### src/rtl/l2_cache_control_nway_pkg.sv
// Shared cache mux types for the L2 controller: datapath select enums,
// controller states and the tree pseudo-LRU victim/update helpers.
package l2_cache_control_nway_pkg;

    typedef enum logic {
        CPU_DATA = 1'b0,
        MEM_DATA = 1'b1
    } data_src_t;

    typedef enum logic {
        MISS_ADDR   = 1'b0,
        VICTIM_ADDR = 1'b1
    } pmem_addr_sel_t;

    typedef enum logic [2:0] {
        IDLE      = 3'd0,
        LOOKUP    = 3'd1,
        WRITEBACK = 3'd2,
        FILL      = 3'd3,
        INSTALL   = 3'd4
    } cache_state_t;

    // Widest supported tree: 8 ways -> 7 tree bits, 3-bit way index.
    localparam int PLRU_MAX_W = 7;
    localparam int WAY_MAX_W  = 3;

    // Walk from the root: a 0 bit sends us to the lower-index child
    // (2i+1), a 1 bit to the upper one (2i+2). Leaves sit at heap
    // positions num_ways-1 .. 2*num_ways-2.
    function automatic logic [WAY_MAX_W-1:0] plru_victim(
        input logic [PLRU_MAX_W-1:0] tree,
        input logic [3:0]            num_ways
    );
        logic [3:0] node;
        logic [3:0] leaf;
        node = 4'd0;
        for (int lvl = 0; lvl < WAY_MAX_W; lvl++) begin
            if (node < (num_ways - 4'd1)) begin
                node = (node << 1) + (tree[node[2:0]] ? 4'd2 : 4'd1);
            end
        end
        leaf = node - (num_ways - 4'd1);
        return leaf[WAY_MAX_W-1:0];
    endfunction

    // Climb from the accessed leaf to the root, pointing every parent on
    // the path at the sibling subtree. Left children have odd heap
    // positions, so the new bit is simply the child's LSB.
    function automatic logic [PLRU_MAX_W-1:0] plru_update(
        input logic [PLRU_MAX_W-1:0] tree,
        input logic [WAY_MAX_W-1:0]  way,
        input logic [3:0]            num_ways
    );
        logic [PLRU_MAX_W-1:0] result;
        logic [3:0]            node;
        logic [3:0]            parent;
        result = tree;
        node   = {1'b0, way} + num_ways - 4'd1;
        for (int lvl = 0; lvl < WAY_MAX_W; lvl++) begin
            if (node != 4'd0) begin
                parent              = (node - 4'd1) >> 1;
                result[parent[2:0]] = node[0];
                node                = parent;
            end
        end
        return result;
    endfunction

endpackage

### src/rtl/l2_cache_control_nway_plru_tree.sv
// Combinational tree pseudo-LRU: picks the replacement way for a set and
// produces the updated tree bits after an access to a given way.
module plru_tree
    import l2_cache_control_nway_pkg::*;
#(
    parameter int NUM_WAYS = 4,
    localparam int WAY_IDX_W = $clog2(NUM_WAYS),
    localparam int PLRU_W = NUM_WAYS - 1
) (
    input  logic [PLRU_W-1:0]    i_tree,
    input  logic [WAY_IDX_W-1:0] i_accessWay,
    output logic [WAY_IDX_W-1:0] o_victim,
    output logic [PLRU_W-1:0]    o_tree
);

    assign o_victim = WAY_IDX_W'(plru_victim(7'(i_tree), 4'(NUM_WAYS)));
    assign o_tree   = PLRU_W'(plru_update(7'(i_tree), 3'(i_accessWay), 4'(NUM_WAYS)));

endmodule

### src/rtl/l2_cache_control_nway.sv
// N-way L2 cache controller: hit lookup, dirty victim writeback, line fill
// and install, with tree pseudo-LRU replacement.
module l2_cache_control_nway
    import l2_cache_control_nway_pkg::*;
#(
    parameter int NUM_WAYS = 4,
    localparam int WAY_IDX_W = $clog2(NUM_WAYS),
    localparam int PLRU_W = NUM_WAYS - 1
) (
    input  logic                 clk,
    input  logic                 rst,
    input  logic                 mem_read,
    input  logic                 mem_write,
    output logic                 mem_resp,
    input  logic                 pmem_resp,
    output logic                 pmem_read,
    output logic                 pmem_write,
    input  logic [NUM_WAYS-1:0]  way_hit,
    input  logic [NUM_WAYS-1:0]  valid,
    input  logic [NUM_WAYS-1:0]  dirty,
    input  logic [PLRU_W-1:0]    plru_dataout,
    output logic [NUM_WAYS-1:0]  valid_load,
    output logic [NUM_WAYS-1:0]  dirty_load,
    output logic [NUM_WAYS-1:0]  tag_load,
    output logic                 valid_datain,
    output logic                 dirty_datain,
    output logic                 plru_load,
    output logic [PLRU_W-1:0]    plru_datain,
    output logic                 mbr_load,
    output logic [NUM_WAYS-1:0]  data_we,
    output data_src_t            data_src_sel,
    output logic [WAY_IDX_W-1:0] dataout_way,
    output pmem_addr_sel_t       pmem_addr_sel
);

    cache_state_t          r_state;
    cache_state_t          w_nextState;
    logic [WAY_IDX_W-1:0]  r_victim;
    logic [WAY_IDX_W-1:0]  w_hitWay;
    logic [WAY_IDX_W-1:0]  w_invalidWay;
    logic [WAY_IDX_W-1:0]  w_plruVictim;
    logic [WAY_IDX_W-1:0]  w_missVictim;
    logic [PLRU_W-1:0]     w_plruUpdated;
    logic [NUM_WAYS-1:0]   w_hitOneHot;
    logic [NUM_WAYS-1:0]   w_victimOneHot;
    logic                  w_anyHit;
    logic                  w_anyInvalid;
    logic                  w_request;
    logic                  w_isWrite;
    logic                  w_missCapture;

    plru_tree #(
        .NUM_WAYS(NUM_WAYS)
    ) u_plruTree (
        .i_tree      (plru_dataout),
        .i_accessWay (w_hitWay),
        .o_victim    (w_plruVictim),
        .o_tree      (w_plruUpdated)
    );

    assign w_anyHit       = |way_hit;
    assign w_anyInvalid   = ~&valid;
    assign w_request      = mem_read | mem_write;
    assign w_isWrite      = mem_write & ~mem_read;
    assign w_missVictim   = w_anyInvalid ? w_invalidWay : w_plruVictim;
    assign w_hitOneHot    = NUM_WAYS'(1) << w_hitWay;
    assign w_victimOneHot = NUM_WAYS'(1) << r_victim;
    assign w_missCapture  = (r_state == LOOKUP) && w_request && !w_anyHit;

    // Lowest-index hit way and lowest-index invalid way (priority encoders).
    always_comb begin
        w_hitWay     = '0;
        w_invalidWay = '0;
        for (int i = NUM_WAYS - 1; i >= 0; i--) begin
            if (way_hit[i]) w_hitWay = WAY_IDX_W'(i);
            if (!valid[i])  w_invalidWay = WAY_IDX_W'(i);
        end
    end

    // State register; synchronous reset returns to IDLE.
    always_ff @(posedge clk) begin
        if (rst) r_state <= IDLE;
        else     r_state <= w_nextState;
    end

    // Victim is captured only on a miss so it holds through WRITEBACK..INSTALL.
    always_ff @(posedge clk) begin
        if (rst)                r_victim <= '0;
        else if (w_missCapture) r_victim <= w_missVictim;
    end

    // Next-state and control outputs; every output defaults to idle values.
    always_comb begin
        w_nextState   = r_state;
        mem_resp      = 1'b0;
        pmem_read     = 1'b0;
        pmem_write    = 1'b0;
        valid_load    = '0;
        dirty_load    = '0;
        tag_load      = '0;
        valid_datain  = 1'b0;
        dirty_datain  = 1'b0;
        plru_load     = 1'b0;
        plru_datain   = '0;
        mbr_load      = 1'b0;
        data_we       = '0;
        data_src_sel  = CPU_DATA;
        dataout_way   = '0;
        pmem_addr_sel = MISS_ADDR;

        case (r_state)
            IDLE: begin
                if (w_request) w_nextState = LOOKUP;
            end

            LOOKUP: begin
                if (!w_request) begin
                    w_nextState = IDLE;
                end else if (w_anyHit) begin
                    mem_resp    = 1'b1;
                    plru_load   = 1'b1;
                    plru_datain = w_plruUpdated;
                    dataout_way = w_hitWay;
                    if (w_isWrite) begin
                        data_we      = w_hitOneHot;
                        dirty_load   = w_hitOneHot;
                        dirty_datain = 1'b1;
                    end
                    w_nextState = IDLE;
                end else if (valid[w_missVictim] && dirty[w_missVictim]) begin
                    w_nextState = WRITEBACK;
                end else begin
                    w_nextState = FILL;
                end
            end

            WRITEBACK: begin
                pmem_write    = 1'b1;
                pmem_addr_sel = VICTIM_ADDR;
                dataout_way   = r_victim;
                if (pmem_resp) begin
                    dirty_load   = w_victimOneHot;
                    dirty_datain = 1'b0;
                    w_nextState  = FILL;
                end
            end

            FILL: begin
                pmem_read     = 1'b1;
                mbr_load      = 1'b1;
                pmem_addr_sel = MISS_ADDR;
                if (pmem_resp) w_nextState = INSTALL;
            end

            INSTALL: begin
                tag_load     = w_victimOneHot;
                valid_load   = w_victimOneHot;
                valid_datain = 1'b1;
                dirty_load   = w_victimOneHot;
                dirty_datain = 1'b0;
                data_we      = w_victimOneHot;
                data_src_sel = MEM_DATA;
                w_nextState  = LOOKUP;
            end

            default: w_nextState = IDLE;
        endcase
    end

endmodule
### config.mk
export PLATFORM = asap7
export DESIGN_NAME = l2_cache_control_nway
export DESIGN_NICKNAME = d
export VERILOG_FILES = /design/src/rtl/l2_cache_control_nway_pkg.sv /design/src/rtl/l2_cache_control_nway_plru_tree.sv /design/src/rtl/l2_cache_control_nway.sv
export SDC_FILE = /design/constraint.sdc
export NUM_CORES = 1
export LEC_CHECK = 0
export BUFFER_PORTS_ARGS = -buffer_cell BUFx2_ASAP7_75t_R
export CORE_ASPECT_RATIO = 0.8
export CORE_MARGIN = 2
export CORE_UTILIZATION = 35
export CORNER = WC
export DETAILED_ROUTE_END_ITERATION = 8
export PLACE_DENSITY = 0.66
export SLEW_MARGIN = 15
export SYNTH_ARGS = -nofsm -noshare
export SYNTH_HDL_FRONTEND = slang
export SYNTH_SLANG_ARGS = --single-unit
### constraint.sdc
# times in ps, capacitances in fF
create_clock -name clk -period 750 [get_ports clk]
set_input_delay 150 -clock clk [delete_from_list [all_inputs] [get_ports clk]]
set_output_delay 150 -clock clk [all_outputs]
set_load 10 [all_outputs]
== Word-level counts from Yosys, hierarchy flattened ==
Cells that the tools add are included.

* Add/sub/neg operators: 8
* Multipliers: 0
* Divide/modulo/power cells: 0
* Magnitude comparators: 11
* Equality and inequality tests: 7
* Shift-type cells: 2
* Multiplexer cells: 66
* Bitwise logic cells: 3
* Reductions and logical operators: 14

{| class="wikitable"
|+ Operators by type and width
! cell !! number
|-
| 2-to-1 mux 2 bit || 17
|-
| 2-to-1 mux 4 bit || 8
|-
| bitwise mux 7 bit || 3
|-
| 2-to-1 mux 3 bit || 7
|-
| less-than comparator 3 x 4 -> 1 bit, second input constant || 5
|-
| 2-to-1 mux 1 bit || 18
|-
| subtractor 4 x 1 -> 4 bit, second input constant || 4
|-
| one-hot mux 3 bit (5 select lines) || 1
|-
| 2-to-1 mux 7 bit || 2
|-
| one-hot mux 4 bit (3 select lines) || 1
|-
| nonzero test 4 bit || 3
|-
| demux 1 bit (select 3 bit) || 3
|-
| greater-or-equal comparator 3 x 1 -> 1 bit, second input constant || 3
|-
| less-than comparator 4 x 2 -> 1 bit, second input constant || 2
|-
| one-hot mux 4 bit (2 select lines) || 1
|-
| left shift 1 x 2 -> 4 bit, first input constant || 2
|-
| binary-select mux 1 bit (select 3 bit) || 2
|-
| equality test 3 x 2 -> 1 bit, second input constant || 2
|-
| logical AND 1 bit || 6
|-
| inequality test 2 bit, second input constant || 3
|-
| adder 2 x 3 -> 4 bit, second input constant || 1
|-
| adder 4 bit || 1
|-
| binary-select mux 1 bit (select 2 bit) || 2
|-
| one-hot mux 2 bit (2 select lines) || 1
|-
| other kinds (13) || 13
|}

* Bits in registers: 5
* Bits in latches: 0
* Bits in writable memories: 0
* Memory bits (read-only): 0
* Input port bits: 20
* Memories kept: 0

== Longest topological paths before layout ==
Gate-level depths: netlist (run 1).

* Depth after elaboration: 20
* Mapped depth: 7
* Gate-level depth less buffers: 6

== Cells and area by module ==
Synthesis (run 1) repeated with hierarchy kept, for this count alone.

* Cells, all modules: 110
* Area total of the unflattened synthesis: 11.066 µm²

{| class="wikitable"
|+ Modules (own cells, without submodules)
! module !! instances !! cells an instance !! area an instance (µm²) !! sequential area each (µm²)
|-
| l2_cache_control_nway || 1 || 101 || 10.235 || 1.458
|-
| plru_tree || 1 || 9 || 0.831 || 0.000
|}

== Worst setup path after synthesis (run 1) ==
OpenSTA, ideal clock, no wires.

* Path type: flip-flop to output port
* Start: register r_state[1]
* End: output port dirty_load[3]
* Arrival: 433.5 ps
* Path slack: 166.5 ps
* Stages on the path, launching flop included: 5
* Cells stage by stage: DFFHQNx1 -> AND2x2 -> AND3x1 -> AO21x2 -> AO21x1

* Word-level cells in the longest chain between the ends: 2
* Elaborated cells between the ends (all ways): 4

{| class="wikitable"
|+ RTL lines
! element !! RTL line !! source
|-
| start: declaration || l2_cache_control_nway.sv:36 || <nowiki>cache_state_t r_state;</nowiki>
|-
| start signal: assignment || l2_cache_control_nway.sv:83 || <nowiki>else r_state <= w_nextState;</nowiki>
|-
| equality test 3 bit (tied with other cells) || l2_cache_control_nway.sv:111 || <nowiki>case (r_state)</nowiki>
|-
| one-hot mux 4 bit (3 select lines) (*) || l2_cache_control_nway.sv:111 ||
|-
| end: declaration || l2_cache_control_nway.sv:23 || <nowiki>output logic [NUM_WAYS-1:0] dirty_load,</nowiki>
|}

Every way passes the cells marked *; elsewhere a longest branch is shown, timed or not.

== Worst setup path after layout (run 1) ==
* Start: register r_state[2]
* End: output port dataout_way[0]

* Word-level cells in the longest chain between the ends: 2
* Elaborated cells between the ends (all ways): 3

{| class="wikitable"
|+ RTL lines
! element !! RTL line !! source
|-
| equality test 3 x 2 -> 1 bit or equality test 3 x 1 -> 1 bit (tied branches) || l2_cache_control_nway.sv:111 ||
|-
| one-hot mux 2 bit (2 select lines) (*) || l2_cache_control_nway.sv:111 ||
|-
| end: declaration || l2_cache_control_nway.sv:32 || <nowiki>output logic [WAY_IDX_W-1:0] dataout_way,</nowiki>
|}

Marked as above.

==> results of run 1 <==
## state kept, by name (all words and copies together), names as in the netlist
name      count
r_state       3
r_victim      2
## area by class of cell
class                      instances  area, um^2
sequential                         5        1.46
timing repair buffer              49        3.57
inverter                          19       0.875
fill                             169        13.9
clock buffer                       4       0.292
multi-input combinational         70        6.93
tap                               34       0.991
## worst paths after layout
check        startpoint             end  slack [ps]  depth (start not counted)
max          r_state[2]  dataout_way[0]         175                          5
min          r_state[0]      r_state[2]         128                          2
max reg2reg  r_state[2]      r_state[0]         353                          6
min reg2reg  r_state[0]      r_state[2]         128                          2
## synthesized netlist by cell type
library cell / n
AND2x2_ASAP7_75t_R: 10
INVx2_ASAP7_75t_R: 1
AO32x1_ASAP7_75t_R: 5
AND4x1_ASAP7_75t_R: 1
AO21x1_ASAP7_75t_R: 14
AO221x1_ASAP7_75t_R: 1
OAI21x1_ASAP7_75t_R: 1
BUFx6f_ASAP7_75t_R: 1
OA211x2_ASAP7_75t_R: 5
OR5x1_ASAP7_75t_R: 1
AO22x1_ASAP7_75t_R: 1
INVx3_ASAP7_75t_R: 1
OA21x2_ASAP7_75t_R: 5
INVx1_ASAP7_75t_R: 17
AND3x1_ASAP7_75t_R: 7
NOR2x1_ASAP7_75t_R: 5
NAND2x1_ASAP7_75t_R: 5
AO21x2_ASAP7_75t_R: 1
OA31x2_ASAP7_75t_R: 1
AND5x1_ASAP7_75t_R: 1
OR3x1_ASAP7_75t_R: 2
AND2x4_ASAP7_75t_R: 1
OR2x2_ASAP7_75t_R: 2
BUFx2_ASAP7_75t_R: 12
BUFx3_ASAP7_75t_R: 4
AOI21x1_ASAP7_75t_R: 1
DFFHQNx1_ASAP7_75t_R: 5
## metrics by stage
step | utilization | power [uW] | cell area [um^2] | instances
after global routing | 0.504 | 33.4 | 14.1 | 181
final | 0.504 | 32.4 | 14.1 | 181
after CTS | 0.504 | 32.5 | 14.1 | 181
after floorplan | - | 22.5 | 10.6 | 111
after detailed placement | 0.493 | 25.9 | 13.8 | 177
after global placement | 0.493 | 25.8 | 13.8 | 177
## power by group through the flow
| stage | Sequential, uW | Combinational (uW) | Clock, uW |
|---|---|---|---|
| final | 7.57 | 18.1 | 6.77 |
| after detailed placement | 7.74 | 18.2 | 0 |
| after CTS | 7.56 | 18.2 | 6.73 |
| after floorplan | 7.66 | 14.9 | 0 |
| after global routing | 7.61 | 18.8 | 7.05 |
| after global placement | 7.74 | 18.1 | 0 |
## cells by family after synthesis
| kind of cell | synth area share |
|---|---|
| AND/OR/NAND/NOR | 0.300 |
| AO/OA/AOI/OAI | 0.351 |
| flip-flops | 0.137 |
| buffers and inverters | 0.211 |
## layer usage
layer,up-vias,GRT usage
M7,-,0
M6,0,0
M5,0,0.0267
M4,24,0.0200
M3,71,0.0674
M2,539,0.0901
M1,439,-
## tightest hold or removal path, cell delays in order, from the launching register on
cell and delay (ps):
DFFHQNx1_ASAP7_75t_R 95, OR5x1_ASAP7_75t_R 43, INVx1_ASAP7_75t_R 10
==> results.toml, run 1 <==
[clock_tree]
cts_hold_buffers = 0
cts-htree-levels = 1
cts.clk_slew.worst_paths_ps = 18
clkSinkCount = 5
clk-insertion-delay-late_ps = 53
max_buffers_root_to_sink = 2
cts_made_buffers = 3
cts-root-buf = "BUFx2_ASAP7_75t_R"
post_cts.resized_instances = 0
postCtsSetupBuffers = 0
clock_tree_from_tritoncts = "done"

[layout]
layout_commonest_cell = "BUFx2_ASAP7_75t_R"
n_antenna_cell = 0
drive_above_1_share = 0.544
layout.cells.most_common_list = "BUFx2_ASAP7_75t_R, INVx1_ASAP7_75t_R, AO21x1_ASAP7_75t_R"
layout.nets = 168
syn_to_final_growth_pct = 32.8

[outcome]
outcome = "completed"

[yosys]
number_of_warnings_printed_during_yosys_synthesis = 1
netlist_top_cells_area = "DFFHQNx1_ASAP7_75t_R, AO21x1_ASAP7_75t_R, AND2x2_ASAP7_75t_R"
syn-cell-area_um2 = 10.6
synth_top_area_cell = "DFFHQNx1_ASAP7_75t_R"
postSynthAreaPerCell_um2 = 0.0958
synthesis.nets = 131
ys_seq_area_frac = 0.137
synth.top_cell.area_share = 0.137
post_synth_inst_count = 111
synth.ff_latch_count = 5
yosys.cell_types.count = 27

[routing]
maxUsedRoutingLayer = "M5"
m3_length_um = 113
detailroute.wirelength.m4_um = 42
route.detailed.wl_per_inst_um = 1.73
drc = 0
dr_total_vias = 1073
via_per_inst = 5.93
wire_length_on_m2_um = 129
final_antenna_net_count = 0
drtIter0Drc = 25
detailedRoute.firstPassIterationCount = 2
totalWireLength_um = 313

[sta]
timing.final.hold_violations = 0
hold-worst-slack_ps = 128
max_freq_mhz = 1740
finalSetupTns_ps = 0
worst_slew_pin_slew_ps = 116
worst_slack_ps = 175
final-setup-viol-count = 0
maxSlewViolCount = 0
layout_worst_path_cycle_share = 0.766
slew-limit-headroom = 0.638
fin_skew_ps = 3.41
rsz0062_at_grt = "no"
final.min_clock_period_ps = 575

[worst_setup_path]
path_buf_inv = 2
crit_path_cell_chain = "INVx2 > OR3x1 > NOR2x1 > AO32x1 > BUFx2"
critical_path.slowest_cell = "DFFHQNx1_ASAP7_75t_R"
timing.setup.critical_path_class = "reg -> out"
critical-path-top-delay-family = "simple AND/OR/NAND/NOR gates"
worst_path_largest_cell_delay_ps = 110
critical_path.max_fanout = 11
timing.critical_path.from_type = "register"
worstPathArrival_ps = 425
worst-endpoint-required_ps = 600
worstSetupEndpointType = "output port"

[place]
routabilityCongestion = 0.510
io_buffers = 49
detailedPlacementHpwl_um = 278
place_ws_ps = 194

[power_and_ir_drop]
power.leakage_uw = 0.203
sequentialPowerShare = 0.233
pwr_density_cell_nw_per_um2 = 2300
switching_share = 0.455
combinational_fraction_of_design_power = 0.558
power_switching_uw = 14.8
clock_power_share = 0.209
pint_uw = 17.5
power.ir.vdd_worst_mv = 0.317

[global_routing]
overflow = 0
via_count_of_the_first_global_routing_pass = 1050
grt_util_all_layers = 0.0412
first_pass_grt_wire_length_um = 490
grt_max_degree = 12

[floorplanning]
design.portCount = 50
die_x_um = 10.2
design.die.area_um2 = 90.7
die_h_um = 8.93
placeableCoreArea_um2 = 28.0
initial_core_util = 0.379
placementRows = 17

[hold_path]
min-delay-path-class = "reg -> reg"

[run]
timing.max_cap.violations = 0
Note: power is estimated with default switching activity, not from simulation.
==> inputs of run 2 (changes only) <==
==> constraint.sdc (replaced) <==
# times in ps, capacitances in fF
create_clock -name clk -period 580 [get_ports clk]
set_input_delay 116 -clock clk [delete_from_list [all_inputs] [get_ports clk]]
set_output_delay 116 -clock clk [all_outputs]
set_load 10 [all_outputs]
==> results.toml, run 2 (synthesis gave the netlist of run 1 again) <==
[worst_setup_path]
critical_path.slowest_cell = "DFFHQNx1_ASAP7_75t_R"
worstReg2RegStart = "r_state[2]"
worstPathArrival_ps = 422
critical_path.max_fanout = 11
timing.critical_path.from_type = "register"
rr_worst_depth = 6
worstSetupEndpointType = "output port"
timing.setup.critical_path_class = "reg -> out"
worst-endpoint-required_ps = 464
worst_path_largest_cell_delay_ps = 110
crit_start = "r_state[2]"
reg2reg_to = "r_state[0]"
reg2reg_slack_ps = 185
crit_path_cell_chain = "INVx2 > OR3x1 > NOR2x1 > AO32x1 > BUFx2"
path_buf_inv = 2
critical-path-top-delay-family = "simple AND/OR/NAND/NOR gates"

[routing]
drc = 0
via_per_inst = 5.93
totalWireLength_um = 313
final_antenna_net_count = 0
route.detailed.wl_per_inst_um = 1.73
detailedRoute.firstPassIterationCount = 4
dr_total_vias = 1073
drtIter0Drc = 16

[hold_path]
min_from = "rst"
min-delay-path-class = "in -> reg"
hold_path_end = "r_state[1]"
hold_depth = 3

[outcome]
outcome = "completed"

[run]
timing.max_cap.violations = 0

[clock_tree]
clock_tree_from_tritoncts = "done"
cts_made_buffers = 3
post_cts.resized_instances = 0
postCtsSetupBuffers = 0
clk-insertion-delay-late_ps = 52
clkSinkCount = 5
cts.clk_slew.worst_paths_ps = 18
max_buffers_root_to_sink = 2
cts-htree-levels = 1
cts_hold_buffers = 0
cts-root-buf = "BUFx2_ASAP7_75t_R"

[floorplanning]
die_x_um = 10.2
initial_core_util = 0.379
placeableCoreArea_um2 = 28.0
design.portCount = 50
die_h_um = 8.93
placementRows = 17
design.die.area_um2 = 90.7

[sta]
hold-worst-slack_ps = 104
timing.final.hold_violations = 0
fin_skew_ps = 3.14
worst_slew_pin_slew_ps = 114
final-setup-viol-count = 0
rsz0062_at_grt = "no"
finalSetupTns_ps = 0
max_freq_mhz = 1860
layout_worst_path_cycle_share = 0.928
slew-limit-headroom = 0.644
maxSlewViolCount = 0
final.min_clock_period_ps = 538

[layout]
regMostFlops = "r_state"
top_regs = "r_state: 3 flops, r_victim: 2 flops"
drive_above_1_share = 0.544
n_antenna_cell = 0
layout_commonest_cell = "BUFx2_ASAP7_75t_R"
layout.area.seq_um2 = 1.46
multiInputGateArea_um2 = 6.93
syn_to_final_growth_pct = 32.8
fillCellCount = 173
layout.cells.most_common_list = "BUFx2_ASAP7_75t_R, INVx1_ASAP7_75t_R, AO21x1_ASAP7_75t_R"
largest_reg_flops = 3
layout.nets = 168

[global_routing]
overflow = 0
grt_util_all_layers = 0.0418
via_count_of_the_first_global_routing_pass = 1037
grt_max_degree = 12
first_pass_grt_wire_length_um = 498

[power_and_ir_drop]
power.leakage_uw = 0.203
power.ir.vdd_worst_mv = 0.470
post-layout-total-power_uw = 41.8
pwr_density_cell_nw_per_um2 = 2960

[place]
routabilityCongestion = 0.508
detailedPlacementHpwl_um = 279
io_buffers = 49
-- run 2: cell counts in the layout (fill, tap and decap cells not counted) --
No cell type changed its count.
-- run 2: worst max-delay path by stage --
stage / end / slack [ps] / cells after the start
after global routing: dataout_way[0] / 26 / 5
after detailed placement: dirty_load[1] / 95 / 6
after floorplan: dirty_load[3] / 31 / 4
after CTS: dataout_way[0] / 42 / 5
after global placement: dirty_load[2] / 98 / 6
final: dataout_way[0] / 42 / 5
-- run 2: final cells by class --
cell class | instances | area share
Clock buffer | 4 | 0.0207
Inverter | 19 | 0.0620
Multi-Input combinational cell | 70 | 0.491
Sequential cell | 5 | 0.103
Tap cell | 34 | 0.0702
Timing Repair Buffer | 49 | 0.253
-- run 2: layer usage --
layer  vias to the layer above  global-route usage  wire, um
M2                         533              0.0905       123
M3                          81              0.0709       117
M7                           -                   0         0
M1                         439                   -         -
M6                           0                   0         0
M5                           0              0.0253        25
M4                          20              0.0200        46
-- run 2: worst min-delay path: stages --
cell and delay (ps):
BUFx2_ASAP7_75t_R 22, AO221x1_ASAP7_75t_R 26, INVx1_ASAP7_75t_R 10
-- run 2: where the power goes --
group	internal, uW	leakage [uW]	switching [uW]
Combinational	8.31	0.186	14.8
Sequential	8.91	0.0132	0.889
Clock	5.37	0.00377	3.25
Total	22.6	0.203	19.0
-- run 2: stage by stage --
step           cells  setup slack (ps)  cell area, um^2  utilization
6_report         181              41.8             14.1        0.504
5_1_grt          181              26.3             14.1        0.504
4_1_cts          181              41.7             14.1        0.504
3_5_place_dp     177              94.6             13.8        0.493
3_3_place_gp     177              97.6             13.8        0.493
2_1_floorplan    111              30.5             10.6            -
